$ cat src/rtl/program_loader_pkg.sv
// Shared types and constants for the boot-time program loader.
// Imported by the loader top and its byte packer.
package loader_pkg;

    typedef enum logic [2:0] {
        S_LEN_HI,
        S_LEN_LO,
        S_DATA,
        S_CSUM,
        S_RUN,
        S_ERR
    } loader_state_t;

    localparam int HDR_BYTES  = 2;
    localparam int WORD_BYTES = 4;

    // Stream is accepted in every non-terminal state.
    function automatic logic state_accepts(loader_state_t s);
        return (s == S_LEN_HI) || (s == S_LEN_LO) ||
               (s == S_DATA)   || (s == S_CSUM);
    endfunction

endpackage

$ cat src/rtl/program_loader_if.sv
// Byte-stream valid/ready handshake feeding the program loader.
// master = byte source, slave = loader.
interface program_loader_if;

    logic       in_valid;
    logic [7:0] in_byte;
    logic       in_ready;

    modport master (
        output in_valid,
        output in_byte,
        input  in_ready
    );

    modport slave (
        input  in_valid,
        input  in_byte,
        output in_ready
    );

endinterface

$ cat src/rtl/program_loader_packer.sv
// Big-endian byte-to-word packer: MSB-first shift, 2-bit lane.
// word_done pulses combinationally on the 4th byte of each word.
module byte_packer (
    input  logic        clk,
    input  logic        rst,
    input  logic        clr,
    input  logic        byte_valid,
    input  logic [7:0]  byte_in,
    output logic        word_done,
    output logic [31:0] word
);

    logic [23:0] shreg;
    logic [1:0]  lane;

    assign word_done = byte_valid && (lane == 2'd3);
    assign word      = {shreg, byte_in};

    // Shift accepted bytes in; lane wraps 3 -> 0 after a word.
    always_ff @(posedge clk) begin
        if (rst || clr) begin
            shreg <= 24'd0;
            lane  <= 2'd0;
        end else if (byte_valid) begin
            shreg <= {shreg[15:0], byte_in};
            lane  <= lane + 2'd1;
        end
    end

endmodule

$ cat src/rtl/program_loader.sv
// Boot loader: parses length header, writes packed words to imem,
// verifies XOR checksum, then releases the core or flags an error.
import loader_pkg::*;

module program_loader #(
    parameter int          DEPTH_LOG2 = 4,
    parameter logic [31:0] BASE_ADDR  = 32'd0
) (
    input  logic                  clk,
    input  logic                  rst,
    program_loader_if.slave       in_if,
    output logic                  imem_we,
    output logic [31:0]           imem_addr,
    output logic [31:0]           imem_wdata,
    output logic [DEPTH_LOG2:0]   words_loaded,
    output logic                  cpu_run,
    output logic                  err
);

    localparam logic [16:0] MAX_WORDS = 17'(1) << DEPTH_LOG2;

    loader_state_t state;
    logic [7:0]    len_hi;
    logic [15:0]   len_q;
    logic [7:0]    xor_q;

    logic          fire;
    logic [15:0]   n_rx;
    logic [16:0]   idx_ext;
    logic          pk_valid;
    logic          pk_clr;
    logic          pk_done;
    logic [31:0]   pk_word;

    assign in_if.in_ready = state_accepts(state);
    assign fire     = in_if.in_valid && in_if.in_ready;
    assign n_rx     = {len_hi, in_if.in_byte};
    assign idx_ext  = 17'(words_loaded);
    assign pk_valid = fire && (state == S_DATA);
    assign pk_clr   = fire && (state == S_LEN_LO);

    byte_packer u_packer (
        .clk        (clk),
        .rst        (rst),
        .clr        (pk_clr),
        .byte_valid (pk_valid),
        .byte_in    (in_if.in_byte),
        .word_done  (pk_done),
        .word       (pk_word)
    );

    // Load FSM with counters, checksum and registered write port.
    always_ff @(posedge clk) begin
        if (rst) begin
            state        <= S_LEN_HI;
            len_hi       <= 8'd0;
            len_q        <= 16'd0;
            xor_q        <= 8'd0;
            imem_we      <= 1'b0;
            imem_addr    <= BASE_ADDR;
            imem_wdata   <= 32'd0;
            words_loaded <= '0;
            cpu_run      <= 1'b0;
            err          <= 1'b0;
        end else begin
            imem_we <= 1'b0;
            unique case (state)
                S_LEN_HI: begin
                    if (fire) begin
                        len_hi <= in_if.in_byte;
                        state  <= S_LEN_LO;
                    end
                end
                S_LEN_LO: begin
                    if (fire) begin
                        len_q <= n_rx;
                        if (n_rx == 16'd0) begin
                            state <= S_CSUM;
                        end else if ({1'b0, n_rx} > MAX_WORDS) begin
                            state <= S_ERR;
                            err   <= 1'b1;
                        end else begin
                            state <= S_DATA;
                        end
                    end
                end
                S_DATA: begin
                    if (fire) begin
                        xor_q <= xor_q ^ in_if.in_byte;
                        if (pk_done) begin
                            imem_we    <= 1'b1;
                            imem_wdata <= pk_word;
                            imem_addr  <= BASE_ADDR +
                                32'(idx_ext) * 32'(WORD_BYTES);
                            if ({1'b0, len_q} > idx_ext)
                                words_loaded <= words_loaded + 1'b1;
                            if (idx_ext + 17'd1 >= {1'b0, len_q})
                                state <= S_CSUM;
                        end
                    end
                end
                S_CSUM: begin
                    if (fire) begin
                        if (in_if.in_byte == xor_q) begin
                            state   <= S_RUN;
                            cpu_run <= 1'b1;
                        end else begin
                            state <= S_ERR;
                            err   <= 1'b1;
                        end
                    end
                end
                S_RUN, S_ERR: begin
                    state <= state;
                end
                default: begin
                    state <= S_ERR;
                    err   <= 1'b1;
                end
            endcase
        end
    end

endmodule

$ cat src/flat_wrapper.sv
// flat-port wrapper written by rule: the top's interface ports become plain ports
module program_loader_flat 
#(
    parameter int          DEPTH_LOG2 = 4,
    parameter logic [31:0] BASE_ADDR  = 32'd0
)
  (clk, rst, imem_we, imem_addr, imem_wdata, words_loaded, cpu_run, err, in_if_in_valid, in_if_in_byte, in_if_in_ready);
  program_loader_if in_if_i ();
  input  logic clk;
  input  logic rst;
  output logic imem_we;
  output logic [31:0] imem_addr;
  output logic [31:0] imem_wdata;
  output logic [DEPTH_LOG2:0] words_loaded;
  output logic cpu_run;
  output logic err;
  input wire logic [$bits(in_if_i.in_valid)-1:0] in_if_in_valid;
  input wire logic [$bits(in_if_i.in_byte)-1:0] in_if_in_byte;
  output wire logic [$bits(in_if_i.in_ready)-1:0] in_if_in_ready;
  assign in_if_i.in_valid = in_if_in_valid;
  assign in_if_i.in_byte = in_if_in_byte;
  assign in_if_in_ready = in_if_i.in_ready;
  program_loader #(.DEPTH_LOG2(DEPTH_LOG2), .BASE_ADDR(BASE_ADDR)) u_core (.clk(clk), .rst(rst), .in_if(in_if_i), .imem_we(imem_we), .imem_addr(imem_addr), .imem_wdata(imem_wdata), .words_loaded(words_loaded), .cpu_run(cpu_run), .err(err));
endmodule
$ cat config.mk
export PLATFORM = asap7
export DESIGN_NAME = program_loader_flat
export DESIGN_NICKNAME = d
export VERILOG_FILES = /design/src/rtl/program_loader_pkg.sv /design/src/rtl/program_loader_if.sv /design/src/rtl/program_loader_packer.sv /design/src/rtl/program_loader.sv /design/src/flat_wrapper.sv
export SDC_FILE = /design/constraint.sdc
export NUM_CORES = 1
export LEC_CHECK = 0
export BUFFER_PORTS_ARGS = -buffer_cell BUFx4_ASAP7_75t_R
export CAP_MARGIN = 0
export CORE_ASPECT_RATIO = 0.9
export CORE_UTILIZATION = 40
export CORNER = TC
export DETAILED_ROUTE_END_ITERATION = 6
export GPL_ROUTABILITY_DRIVEN = 0
export MAX_ROUTING_LAYER = M5
export SYNTH_ARGS = -nofsm -noshare
export SYNTH_HDL_FRONTEND = slang
export SYNTH_HIERARCHICAL = 1
export SYNTH_MINIMUM_KEEP_SIZE = 0
export SYNTH_SLANG_ARGS = --single-unit
$ cat constraint.sdc
# times in ps, capacitances in fF
create_clock -name clk -period 490 [get_ports clk]
set_input_delay 98 -clock clk [delete_from_list [all_inputs] [get_ports clk]]
set_output_delay 98 -clock clk [all_outputs]
set_load 0.5 [all_outputs]
[Yosys cells after proc, flatten, opt, wreduce, memory -nomap -nowiden]
Cells that the tools add are included.
Word-level totals
  bits in registers: 106
  latch bits: 0
  RAM bits: 0
  memory bits (read-only): 0
  logic and storage cells: 77
  memories: 0
Cells by class
  add/subtract/negate cells: 3
  multipliers: 0
  divide/modulo/power cells: 0
  order comparisons: 3
  equal/unequal tests: 16
  shift operators: 0
  multiplexer cells: 17
  bitwise logic cells: 5
  reduce and logical (&&, ||, !) cells: 21
Operator list (count)
  $mux 3: 8
  $ge 17x16->1: 1
  $gt 16x5->1: 1
  $gt 16x5->1 const B: 1
  $logic_not 16->1: 1
  $pmux 3 s5: 1
  $ne 2x1->1 const B: 5
  $eq 8x8->1: 1
  $ne 2x2->1 const B: 4
  $xor 8x8->8: 1
  $mux 1: 7
  $reduce_and 7->1: 1
  $add 5x1->6 const B: 1
  $eq 3x2->1 const B: 2
  $eq 3x3->1 const B: 2
  $reduce_and 2->1: 3
  $reduce_and 3->1: 2
  $reduce_and 6->1: 1
  $add 5x1->5 const B: 1
  $logic_and 1x1->1: 4
  $logic_or 1x1->1: 4
  $not 1->1: 4
  $reduce_and 4->1: 1
  $reduce_or 4->1: 1
  other kinds (7): 7

[Longest topological paths before layout]
Gate-level depths: netlist (run 1).
  word-level depth: 10
  mapped depth: 14
  gate-level depth less buffers: 9

[Modules after synthesis]
Netlist (run 1), hierarchy kept.
By module, submodules not included
  program_loader: instances 1, cells an instance 452, area an instance 56.716 µm², sequential area each 23.328 µm²
  byte_packer: instances 1, cells an instance 123, area an instance 16.140 µm², sequential area each 7.582 µm²

[Least setup slack after synthesis (run 1)]
Ideal clock, no wire load.
  path kind: input to register
  from: input in_if_in_valid
  to: register u_core.words_loaded[2]
  data arrival time: 440.4 ps
  required time: 469.7 ps
  setup slack: 29.3 ps
  stages: 13
  buffers on the path: 6
  cell sequence: BUFx2 -> AND4x1 -> BUFx2 -> BUFx2 -> BUFx12f -> INVx11 -> OR3x1 -> INVx1 -> BUFx2 -> AND2x2 -> BUFx3 -> AO31x2 -> AND3x1
On the way
  longest elaborated chain between the ends: 4
Ends and longest elaborated chain
  from (decl): RTL line flat_wrapper.sv:17  | input wire logic [$bits(in_if_i.in_valid)-1:0] in_if_in_valid;
  $logic_and 1x1->1: RTL line program_loader.sv:36  | assign fire = in_if.in_valid && in_if.in_ready;
  $logic_and 1x1->1: RTL line program_loader.sv:39  | assign pk_valid = fire && (state == S_DATA);
  via u_core.pk_valid: RTL line program_loader.sv:30  | logic pk_valid;
  $logic_and 1x1->1: RTL line program_loader_packer.sv:16  | assign word_done = byte_valid && (lane == 2'd3);
  via u_core.pk_done: RTL line program_loader.sv:32  | logic pk_done;
  $reduce_and 4->1 (no line)
  to (signal assigned): RTL line program_loader.sv:96  | words_loaded <= words_loaded + 1'b1;
  to (decl): RTL line program_loader.sv:15  | output logic [DEPTH_LOG2:0] words_loaded,
The timed path passes the listed nets, and every way through them passes these cells.
A chain may end at the register's enable or synchronous reset.

[Final worst setup path (run 1)]
  from: register u_core.state[1]
  to: register u_core.imem_wdata[7]
On the way
  longest elaborated chain between the ends: 8
Ends and longest elaborated chain
  from (decl): RTL line program_loader.sv:22  | loader_state_t state;
  from (signal assigned): RTL line program_loader.sv:114  | state <= state;
  $eq 3x1->1 or $logic_not 3->1 (tied branches): RTL line program_loader_pkg.sv:19  | return (s == S_LEN_HI) || (s == S_LEN_LO) ||
  $logic_or 1x1->1 (2 in series): RTL line program_loader_pkg.sv:19
  $logic_or 1x1->1: RTL line program_loader_pkg.sv:20  | (s == S_DATA) || (s == S_CSUM);
  $logic_and 1x1->1: RTL line program_loader.sv:36
  $logic_and 1x1->1: RTL line program_loader.sv:39
  $logic_and 1x1->1: RTL line program_loader_packer.sv:16
  $reduce_and 3->1 (no line) (*)
  to (signal assigned): RTL line program_loader.sv:92  | imem_wdata <= pk_word;
  to (decl): RTL line program_loader.sv:14  | output logic [31:0] imem_wdata,
Mark *: on every way between the ends. The rest lies on a longest branch, timed or not.

==> impl_results.md, run 1 <==
* Share of post-route cells with drive strength above 1 at 35.38%
* CTS tree: built
* Syn_area_per_cell at 0.1267 sq um
* Crit-path max FO at 87
* Hold Crit Class: in -> reg
* Total track usage at 8.976%
* DRT Pass-1 Iters at 4
* H-tree depth at 3
* Slew Limit Fails at 0
* Final setup fails at 0
* Psw at 0.1118 mW
* Vias at 4777
* Ys Warns at 34
* Clock Sinks at 106
* Top post-synthesis cells by area: DFFHQNx1 (42%), OA211x2 (14%), BUFx2 (6.8%)
* M4 routed WL at 88 um
* Final Skew at 4.705 ps
* Final nets at 608
* IO buf count at 56
* Synth Register Bits at 106
* Peak supply drop at 2.027 mV
* Setup TNS at 0 ps
* Largest net degree at the start of global routing at 88
* Area grow syn2layout at 8.525%
* DR iter-0 viols at 185
* CTS Buf Count at 9
* Hold buffer count at CTS at 0
* GR Overflow Total at 0
* Num rows at 47
* Pre-CTS setup slack at 65.96 ps
* CTS Buffer Depth at 2
* Power Density at 6232 mW/mm^2
* Seq pwr share at 54.0%
* Placed cells at 680
* RSZ-0062 raised after global routing: no
* Worst EP required at 552 ps
* Core Util, Final at 44.04%
* Worst skew pair latency at 67 ps
* Asr flop ratio synth at 0%
* Filler cells at 909
* M3 WL at 601 um
* Final HPWL DP at 927.4 um
* Vias per inst at 6.864
* Startpoint types: flip-flop
* Minimum clock period at 408.5 ps
* Slew margin rel. at 55.37%
* Starting Density at 40.58%
* Setup ws final at 81.51 ps
* Crit path DAT at 471 ps
* Number of max-cap violations at 0
* Number of global-route vias before repair at 4248
* Core area at 179.5 sq um
* Top-area cell type share of the netlist area at 42.43%
* Post-synth top area cell: DFFHQNx1
* Cts repair resizes at 0
* Clock power frac at 37.7%
* Kind of critical path: reg -> reg
* Outcome: finished, final reports clean
* Top-count cell post-synth: DFFHQNx1
* Crit end category: flip-flop
* DRT M2 WL at 628 um
* First-pass GRT wire length at 2.132 mm
* Int Power at 0.3809 mW
* Routed WL at 1.354 mm
* Top_reg_cell synth: DFFHQNx1
* Most instantiated cells after synthesis: DFFHQNx1 (106), OA211x2 (88), INVx1 (87)
* Routed WL per cell at 1.945 um
* Non-filler cells, final at 696
* Die extent in x at 16.23 um
* Number of top-level pins at 84
* Hold Vio Cnt, Final at 0
* Die height at 14.80 um
* Routed Antenna Nets at 0
* Die ar. at 240.2 sq um
* Pwr Total at 0.4928 mW
* Switching share of total power at 22.68%
* Slew @ Worst Pin at 142.8 ps
* Ant. Diodes at 0
* Mapped Area at 72.86 sq um
* Fin crit share at 83.37%
* Residual DRC count at 0
* Sequential element share of the synthesized area at 42.43%
* Leakage power at 79.80 nW
* Root Driver: BUFx4
* Synth unique cells at 34
* Postcts setup bufs at 0
* Mapped Cells at 575
* Reg clk slew, reported paths at 30 ps
* Max Clock Freq at 2.448 GHz
* Comb pwr share at 8.3%
-- cells by family after synthesis --
group | share of synthesized area, %
adders and majority gates | 0.1801
other | 0.06004
DFF | 42.43
and+or+nand+nor | 14.81
xor gates and xnor gates | 2.201
AOI/OAI and AO/OA | 25.60
buffers and inverters | 14.73
-- critical path, stage by stage, from the launching register on --
cell and delay (ps):
DFFHQNx1 81, INVx1 23, AND4x1 64, BUFx6f 68
NAND2x1 43, BUFx3 52, OA211x2 47
-- final cells by class --
cell class / count / area, sq um / share of cell area (%)
clock buffer: 15 / 2.449 / 3.098
inverter: 92 / 4.243 / 5.366
timing repair buffer: 62 / 6.299 / 7.966
tap: 94 / 2.741 / 3.467
sequential: 106 / 30.91 / 39.09
clock inverter: 1 / 0.07290 / 0.09220
tie: 27 / 1.181 / 1.494
multi-input combinational: 299 / 31.17 / 39.42
-- cells in the final DEF (no fill, tap or decap), types with 2 or more instances in the layout --
master and count:
OR5x1 2, OR2x2 3, BUFx24 3, BUFx3 5, AND3x1 21, OA211x2 88
AO31x2 2, INVx2 5, OR4x1 4, BUFx2 3, XNOR2x2 10, AO221x1 2
NOR2x1 9, AND2x2 4, AND4x1 8, OAI21x1 2, TIELOx1 27, AOI21x1 11
DFFHQNx1 106, OA21x2 17, BUFx4 65, NAND2x1 55, AO21x1 44, INVx1 86
OR3x1 9
-- path summary, 6_finish.rpt --
kind	to	slack, ps	cells after the start	start
worst min register to register	u_core/err	54	1	u_core/err
worst min-delay path	u_core/state[2]	52	2	rst
worst max register to register	u_core/imem_wdata[7]	82	6	u_core/state[1]
worst max-delay path	u_core/imem_wdata[7]	82	6	u_core/state[1]
-- sequential cells by signal (all words and copies together) (netlist names), 2 cells and up --
register and flops:
u_core/u_packer/lane 2, u_core/state 3, u_core/imem_wdata 32, u_core/words_loaded 5, u_core/imem_addr 5, u_core/xor_q 8, u_core/len_hi 8, u_core/u_packer/shreg 24
u_core/len_q 16
-- stage by stage --
| stage | instance area, sq um | hold WS (ps) |
|---|---|---|
| after floorplan | 73.99 | 51.93 |
| after global placement | 76.55 | 54.02 |
| after detailed placement | 76.55 | 54.98 |
| after CTS | 79.07 | 50.36 |
| after global routing | 79.07 | 48.12 |
| final | 79.07 | 51.73 |
-- power groups by stage --
stage / clock (mW) / combinational (mW) / sequential, mW
after global placement: 0 / 0.0405 / 0.278
after floorplan: 0 / 0.0388 / 0.277
after CTS: 0.188 / 0.0409 / 0.266
after global routing: 0.195 / 0.0433 / 0.267
final: 0.186 / 0.0410 / 0.266
after detailed placement: 0 / 0.0407 / 0.278
-- routing by layer --
| layer | track usage [%] | part of all wire (%) |
|---|---|---|
| M5 | 1.692 | 2.7 |
| M2 | 17.58 | 46 |
| M4 | 2.505 | 6.5 |
| M6 | - | 0 |
| M3 | 12.04 | 44 |
| M7 | - | 0 |
Note: power is estimated with default switching activity, not from simulation.
==> run 2, diff against run 1 <==
==> constraint.sdc (replaced) <==
# times in ps, capacitances in fF
create_clock -name clk -period 328 [get_ports clk]
set_input_delay 65.6 -clock clk [delete_from_list [all_inputs] [get_ports clk]]
set_output_delay 65.6 -clock clk [all_outputs]
set_load 0.5 [all_outputs]
==> run 2 against run 1 <==
Sequential power increased by 49%. Design area grew 2.0%. Maximum frequency up 32%. First-iteration DRC count fell by 0.54%. Via count rose by 0.23%. Largest cell class unchanged. Clock power increased by 28%. Register-to-register slack got worse by 63 ps. Setup slack got worse by 63 ps. Die area stayed put. Critical endpoint is now u_core/imem_wdata[3]. Combinational power up 59%. Core utilization is 0.86 points higher.
==> impl_results.md, run 2 (synthesized netlist as in run 1, its figures left out) <==
* H-tree depth at 3 (unchanged)
* Reg clk slew, reported paths at 31 ps (about the same)
* Kind of critical path: reg -> reg
* Most frequent cells in the layout: DFFHQNx1 (106), OA211x2 (88), INVx1 (85), BUFx4 (65), NAND2x1 (54)
* Ant. Diodes at 0 (unchanged)
* Fin crit share at 94.44% (+11 points)
* Number of global-route vias before repair at 4515 (+6.3%)
* Worst EP required at 383 ps (-170 ps)
* Num rows at 47 (unchanged)
* Largest registers: u_core/imem_wdata (32), u_core/u_packer/shreg (24), u_core/len_q (16)
* Peak supply drop at 2.604 mV (+28%)
* Most common cell after layout, fill and taps aside: DFFHQNx1
* Non-filler cells, final at 711 (+2.2%)
* Die extent in x at 16.23 um (unchanged)
* Final nets at 623 (+2.5%)
* Crit path DAT at 364 ps (-106 ps)
* DR iter-0 viols at 184 (-0.54%)
* Number of top-level pins at 84 (unchanged)
* Root Driver: BUFx4
* Residual DRC count at 0 (unchanged)
* Crit-path max FO at 87 (unchanged)
* Core Util, Final at 44.90% (+0.86 points)
* DRT Pass-1 Iters at 4 (unchanged)
* RSZ-0062 raised after global routing: no
* Max Clock Freq at 3.228 GHz (+32%)
* Worst skew pair latency at 68 ps (about the same)
* First-pass GRT wire length at 2.200 mm (+3.2%)
* Outcome: finished, final reports clean
* Routed WL per cell at 1.938 um (-0.37%)
* Cts repair resizes at 0 (unchanged)
* Final setup fails at 0 (unchanged)
* Final HPWL DP at 961.3 um (+3.7%)
* Die ar. at 240.2 sq um (unchanged)
* Number of max-cap violations at 0 (unchanged)
* Top reg by flops: u_core/imem_wdata
* Clock Sinks at 106 (unchanged)
* Setup TNS at 0 ps (unchanged)
* Largest net degree at the start of global routing at 88 (unchanged)
* Vias per inst at 6.734 (-1.9%)
* Slew Limit Fails at 0 (unchanged)
* Core area at 179.5 sq um (unchanged)
* Power Density at 8691 mW/mm^2 (+39%)
* Routed Antenna Nets at 0 (unchanged)
* CTS Buf Count at 9 (unchanged)
* Minimum clock period at 309.8 ps (-98.71 ps)
* Hold Crit Class: in -> reg
* Starting Density at 40.58% (unchanged)
* Routed WL at 1.378 mm (+1.8%)
* Share of post-route cells with drive strength above 1 at 37.28% (+1.9 points)
* Slew @ Worst Pin at 111.6 ps (-31.22 ps)
* Final Skew at 5.109 ps (+0.4040 ps)
* IO buf count at 56 (unchanged)
* CTS Buffer Depth at 2 (unchanged)
* Filler cells at 899 (-1.1%)
* Leakage power at 82.69 nW (+3.6%)
* CTS tree: built
* GR Overflow Total at 0 (unchanged)
* Worst hold slack at 17.91 ps (-33.83 ps)
* Crit end category: flip-flop
* Postcts setup bufs at 0 (unchanged)
* Die height at 14.80 um (unchanged)
* Startpoint types: flip-flop
* Largest register FFs at 32 (unchanged)
* Hold buffer count at CTS at 0 (unchanged)
* Total track usage at 9.281% (+0.31 points)
* Hold Vio Cnt, Final at 0 (unchanged)
* Slew margin rel. at 65.12% (+9.8 points)
* Vias at 4788 (+0.23%)
* Area grow syn2layout at 10.65%
* Placed cells at 695 (+2.2%)
## run 2: worst max-delay path: stages, from the launching register on
cell and delay, ps:
DFFHQNx1 62, INVx2 11, AND4x1 20, BUFx6f 22, BUFx10 37, NAND2x2 44, BUFx6f 34, OA211x2 34
## run 2: metal layers
metal	wire, um	up-vias	part of all wire [%]	GRT usage (%)
M7	0	-	0	-
M6	0	0	0	-
M5	35	0	2.5	1.518
M4	93	43	6.7	2.538
M3	634	201	46	13.36
M2	614	2604	45	17.38
M1	-	1940	-	-
## run 2: path summary, 6_finish.rpt
kind              startpoint                   end  slack (ps)  cells after the start
min reg2reg       u_core/err            u_core/err          54                      1
max reg2reg  u_core/state[1]  u_core/imem_wdata[3]          18                      7
min                      rst            u_core/err          18                      2
max          u_core/state[1]  u_core/imem_wdata[3]          18                      7
## run 2: power by group
part	internal [mW]	switching, mW
registers	0.390	0.00678
logic	0.0308	0.0343
clock network	0.107	0.131
total	0.528	0.172
## run 2: cell type report
type | instances | area (sq um) | area share, %
Tap cell | 94 | 2.741 | 3.400
Clock buffer | 13 | 1.750 | 2.170
Timing Repair Buffer | 77 | 7.961 | 9.875
Tie cell | 27 | 1.181 | 1.465
Clock inverter | 3 | 0.5249 | 0.6511
Sequential cell | 106 | 30.91 | 38.34
Multi-Input combinational cell | 299 | 31.29 | 38.81
Inverter | 92 | 4.257 | 5.281
## run 2: metrics by stage
step                      setup slack, ps  cell area, sq um  total power [mW]
after detailed placement            8.538             78.34            0.4786
final                               18.22             80.61            0.7006
after floorplan                    -39.08             74.75            0.4716
after global placement              10.85             78.34            0.4780
after CTS                           27.24             80.61            0.7052
after global routing                14.35             80.61            0.7202
==> run 3, diff against run 2 <==
==> constraint.sdc (replaced) <==
# times in ps, capacitances in fF
create_clock -name clk -period 328 [get_ports clk]
set_input_delay 82 -clock clk [delete_from_list [all_inputs] [get_ports clk]]
set_output_delay 82 -clock clk [all_outputs]
set_load 0.5 [all_outputs]
==> run 3 against run 2 <==
Sequential cell count stayed put. Non-clock buffer count is 5 higher. Register-to-register slack better by 7 ps. Die area stayed put. Setup slack better by 6.7 ps. Clock power hardly changed. First-iteration DRC count is 34% lower. Largest cell class unchanged. Routed wire length is 1.4% lower. Critical path type unchanged. Hold slack better by 15 ps.
==> impl_results.md, run 3 (synthesized netlist as in run 1, its figures left out) <==
* Outcome: finished, final reports clean
* Number of global-route vias before repair at 4451 (-1.4%)
* Root Driver: BUFx4
* Most frequent cells in the layout: DFFHQNx1 (106), OA211x2 (88), INVx1 (86), BUFx4 (65), NAND2x1 (54)
* Cts repair resizes at 0 (unchanged)
* Residual DRC count at 0 (unchanged)
* Postcts setup bufs at 0 (unchanged)
* CTS tree: built
* Routed WL at 1.359 mm (-1.4%)
* Crit end category: flip-flop
* First-pass GRT wire length at 2.173 mm (-1.2%)
* R2r startpoint: u_core/state[1]
* Routed WL per cell at 1.898 um (-2.1%)
* Critical Path Source: u_core/state[1]
* Area of the multi-input gates at 31.29 sq um (unchanged)
* Die height at 14.80 um (unchanged)
* Die extent in x at 16.23 um (unchanged)
* Final setup fails at 0 (unchanged)
* Area grow syn2layout at 11.29%
* Leakage power at 83.30 nW (+0.73%)
* Fin crit share at 92.40% (-2.0 points)
* Critical Path End: u_core/imem_wdata[2]
* Number of max-cap violations at 0 (unchanged)
* Most common cell after layout, fill and taps aside: DFFHQNx1
* Max Clock Freq at 3.300 GHz (+2.2%)
* Largest registers: u_core/imem_wdata (32), u_core/u_packer/shreg (24), u_core/len_q (16)
* RR Endpoint: u_core/imem_wdata[2]
* Vias per inst at 6.740 (about the same)
* Crit-path max FO at 21 (-76%)
* Largest register FFs at 32 (unchanged)
* Worst EP required at 383 ps (about the same)
* Num rows at 47 (unchanged)
* Hold buffer count at CTS at 0 (unchanged)
* CTS Buffer Depth at 2 (unchanged)
* Crit path DAT at 359 ps (-6 ps)
* Fin area at 81.08 sq um (+0.58%)
* Worst r2r path cells at 10 (+3)
* Filler cells at 916 (+1.9%)
* Share of post-route cells with drive strength above 1 at 37.62% (+0.34 points)
* Startpoint types: flip-flop
* Worst skew pair latency at 68 ps (about the same)
* Slew @ Worst Pin at 93.49 ps (-18.12 ps)
* Final HPWL DP at 970.9 um (+1.0%)
* Starting Density at 40.58% (unchanged)
* Total track usage at 9.172% (-0.11 points)
* Final nets at 628 (+0.80%)
* Core area at 179.5 sq um (unchanged)
* Ant. Diodes at 0 (unchanged)
* Slew margin rel. at 70.79% (+5.7 points)
* Hold Vio Cnt, Final at 0 (unchanged)
* Vias at 4826 (+0.79%)
* Peak supply drop at 2.861 mV (+9.8%)
* IO buf count at 56 (unchanged)
* DR iter-0 viols at 122 (-34%)
* Final Skew at 5.376 ps (+0.2675 ps)
* GR Overflow Total at 0 (unchanged)
* Setup TNS at 0 ps (unchanged)
* Slew Limit Fails at 0 (unchanged)
* Minimum clock period at 303.1 ps (-6.720 ps)
* Die ar. at 240.2 sq um (unchanged)
* Clock Sinks at 106 (unchanged)
* Sequential cell area at 30.91 sq um (unchanged)
* CTS Buf Count at 9 (unchanged)
* Routed Antenna Nets at 0 (unchanged)
* Kind of critical path: reg -> reg
* RSZ-0062 raised after global routing: no
* Top reg by flops: u_core/imem_wdata
* Dpl cell area at 78.82 sq um (+0.61%)
* Hold Crit Class: in -> reg
* Reg clk slew, reported paths at 31 ps (about the same)
* DRT Pass-1 Iters at 4 (unchanged)
* Power Density at 8661 mW/mm^2 (-0.35%)
* Largest net degree at the start of global routing at 88 (unchanged)
* R2R Setup Slk at 25 ps (+7 ps)
* H-tree depth at 3 (unchanged)
* Number of top-level pins at 84 (unchanged)
[run 3: cell types whose count changed in the layout (fill, tap and decap cells not counted), sizes merged]
cell  change
BUF       +5
[run 3: critical path, stage by stage, from the launching register on]
cell	delay [ps]
DFFHQNx1	57
INVx1	16
AND4x1	35
BUFx6f	23
INVx11	7
OR3x1	31
INVx1	16
BUFx3	25
BUFx6f	24
AO21x1	22
OA211x2	26
[run 3: area by class of cell]
class / count / share of cell area, %
inverter: 92 / 5.233
clock inverter: 3 / 0.6294
sequential: 106 / 38.12
timing repair buffer: 82 / 10.43
tap: 94 / 3.381
clock buffer: 13 / 2.158
tie: 27 / 1.457
multi-input combinational: 299 / 38.59
[run 3: power breakdown]
group          internal [mW]  leakage, nW  switching, mW
combinational         0.0320         57.3         0.0345
sequential             0.390         23.3        0.00686
clock                  0.107         2.67          0.132
[run 3: metrics by stage]
stage | hold WS, ps | worst slack, ps | util (%) | power (mW) | instances
2_1_floorplan | 51.93 | -52.27 | - | 0.4719 | 601
3_3_place_gp | 54.08 | -7.724 | 43.90 | 0.4799 | 700
3_5_place_dp | 54.94 | -9.104 | 43.90 | 0.4802 | 700
4_1_cts | 31.21 | 26.44 | 45.16 | 0.7062 | 716
5_1_grt | 29.60 | 15.96 | 45.16 | 0.7199 | 716
6_report | 33.36 | 24.94 | 45.16 | 0.7023 | 716
[run 3: worst min path at each step]
| stage | cells past startpoint | to | slack (ps) | start |
|---|---|---|---|---|
| after detailed placement | 1 | u_core/err | 55 | u_core/err |
| final | 2 | u_core/err | 33 | rst |
| after floorplan | 1 | u_core/err | 52 | u_core/err |
| after CTS | 2 | u_core/err | 31 | rst |
| after global routing | 2 | u_core/err | 30 | rst |
| after global placement | 1 | u_core/err | 54 | u_core/err |
[run 3: layer usage]
layer | wire length [um] | global-route usage (%)
M3 | 603 | 12.87
M4 | 99 | 2.358
M2 | 623 | 17.41
M7 | 0 | -
M6 | 0 | -
M5 | 33 | 1.832
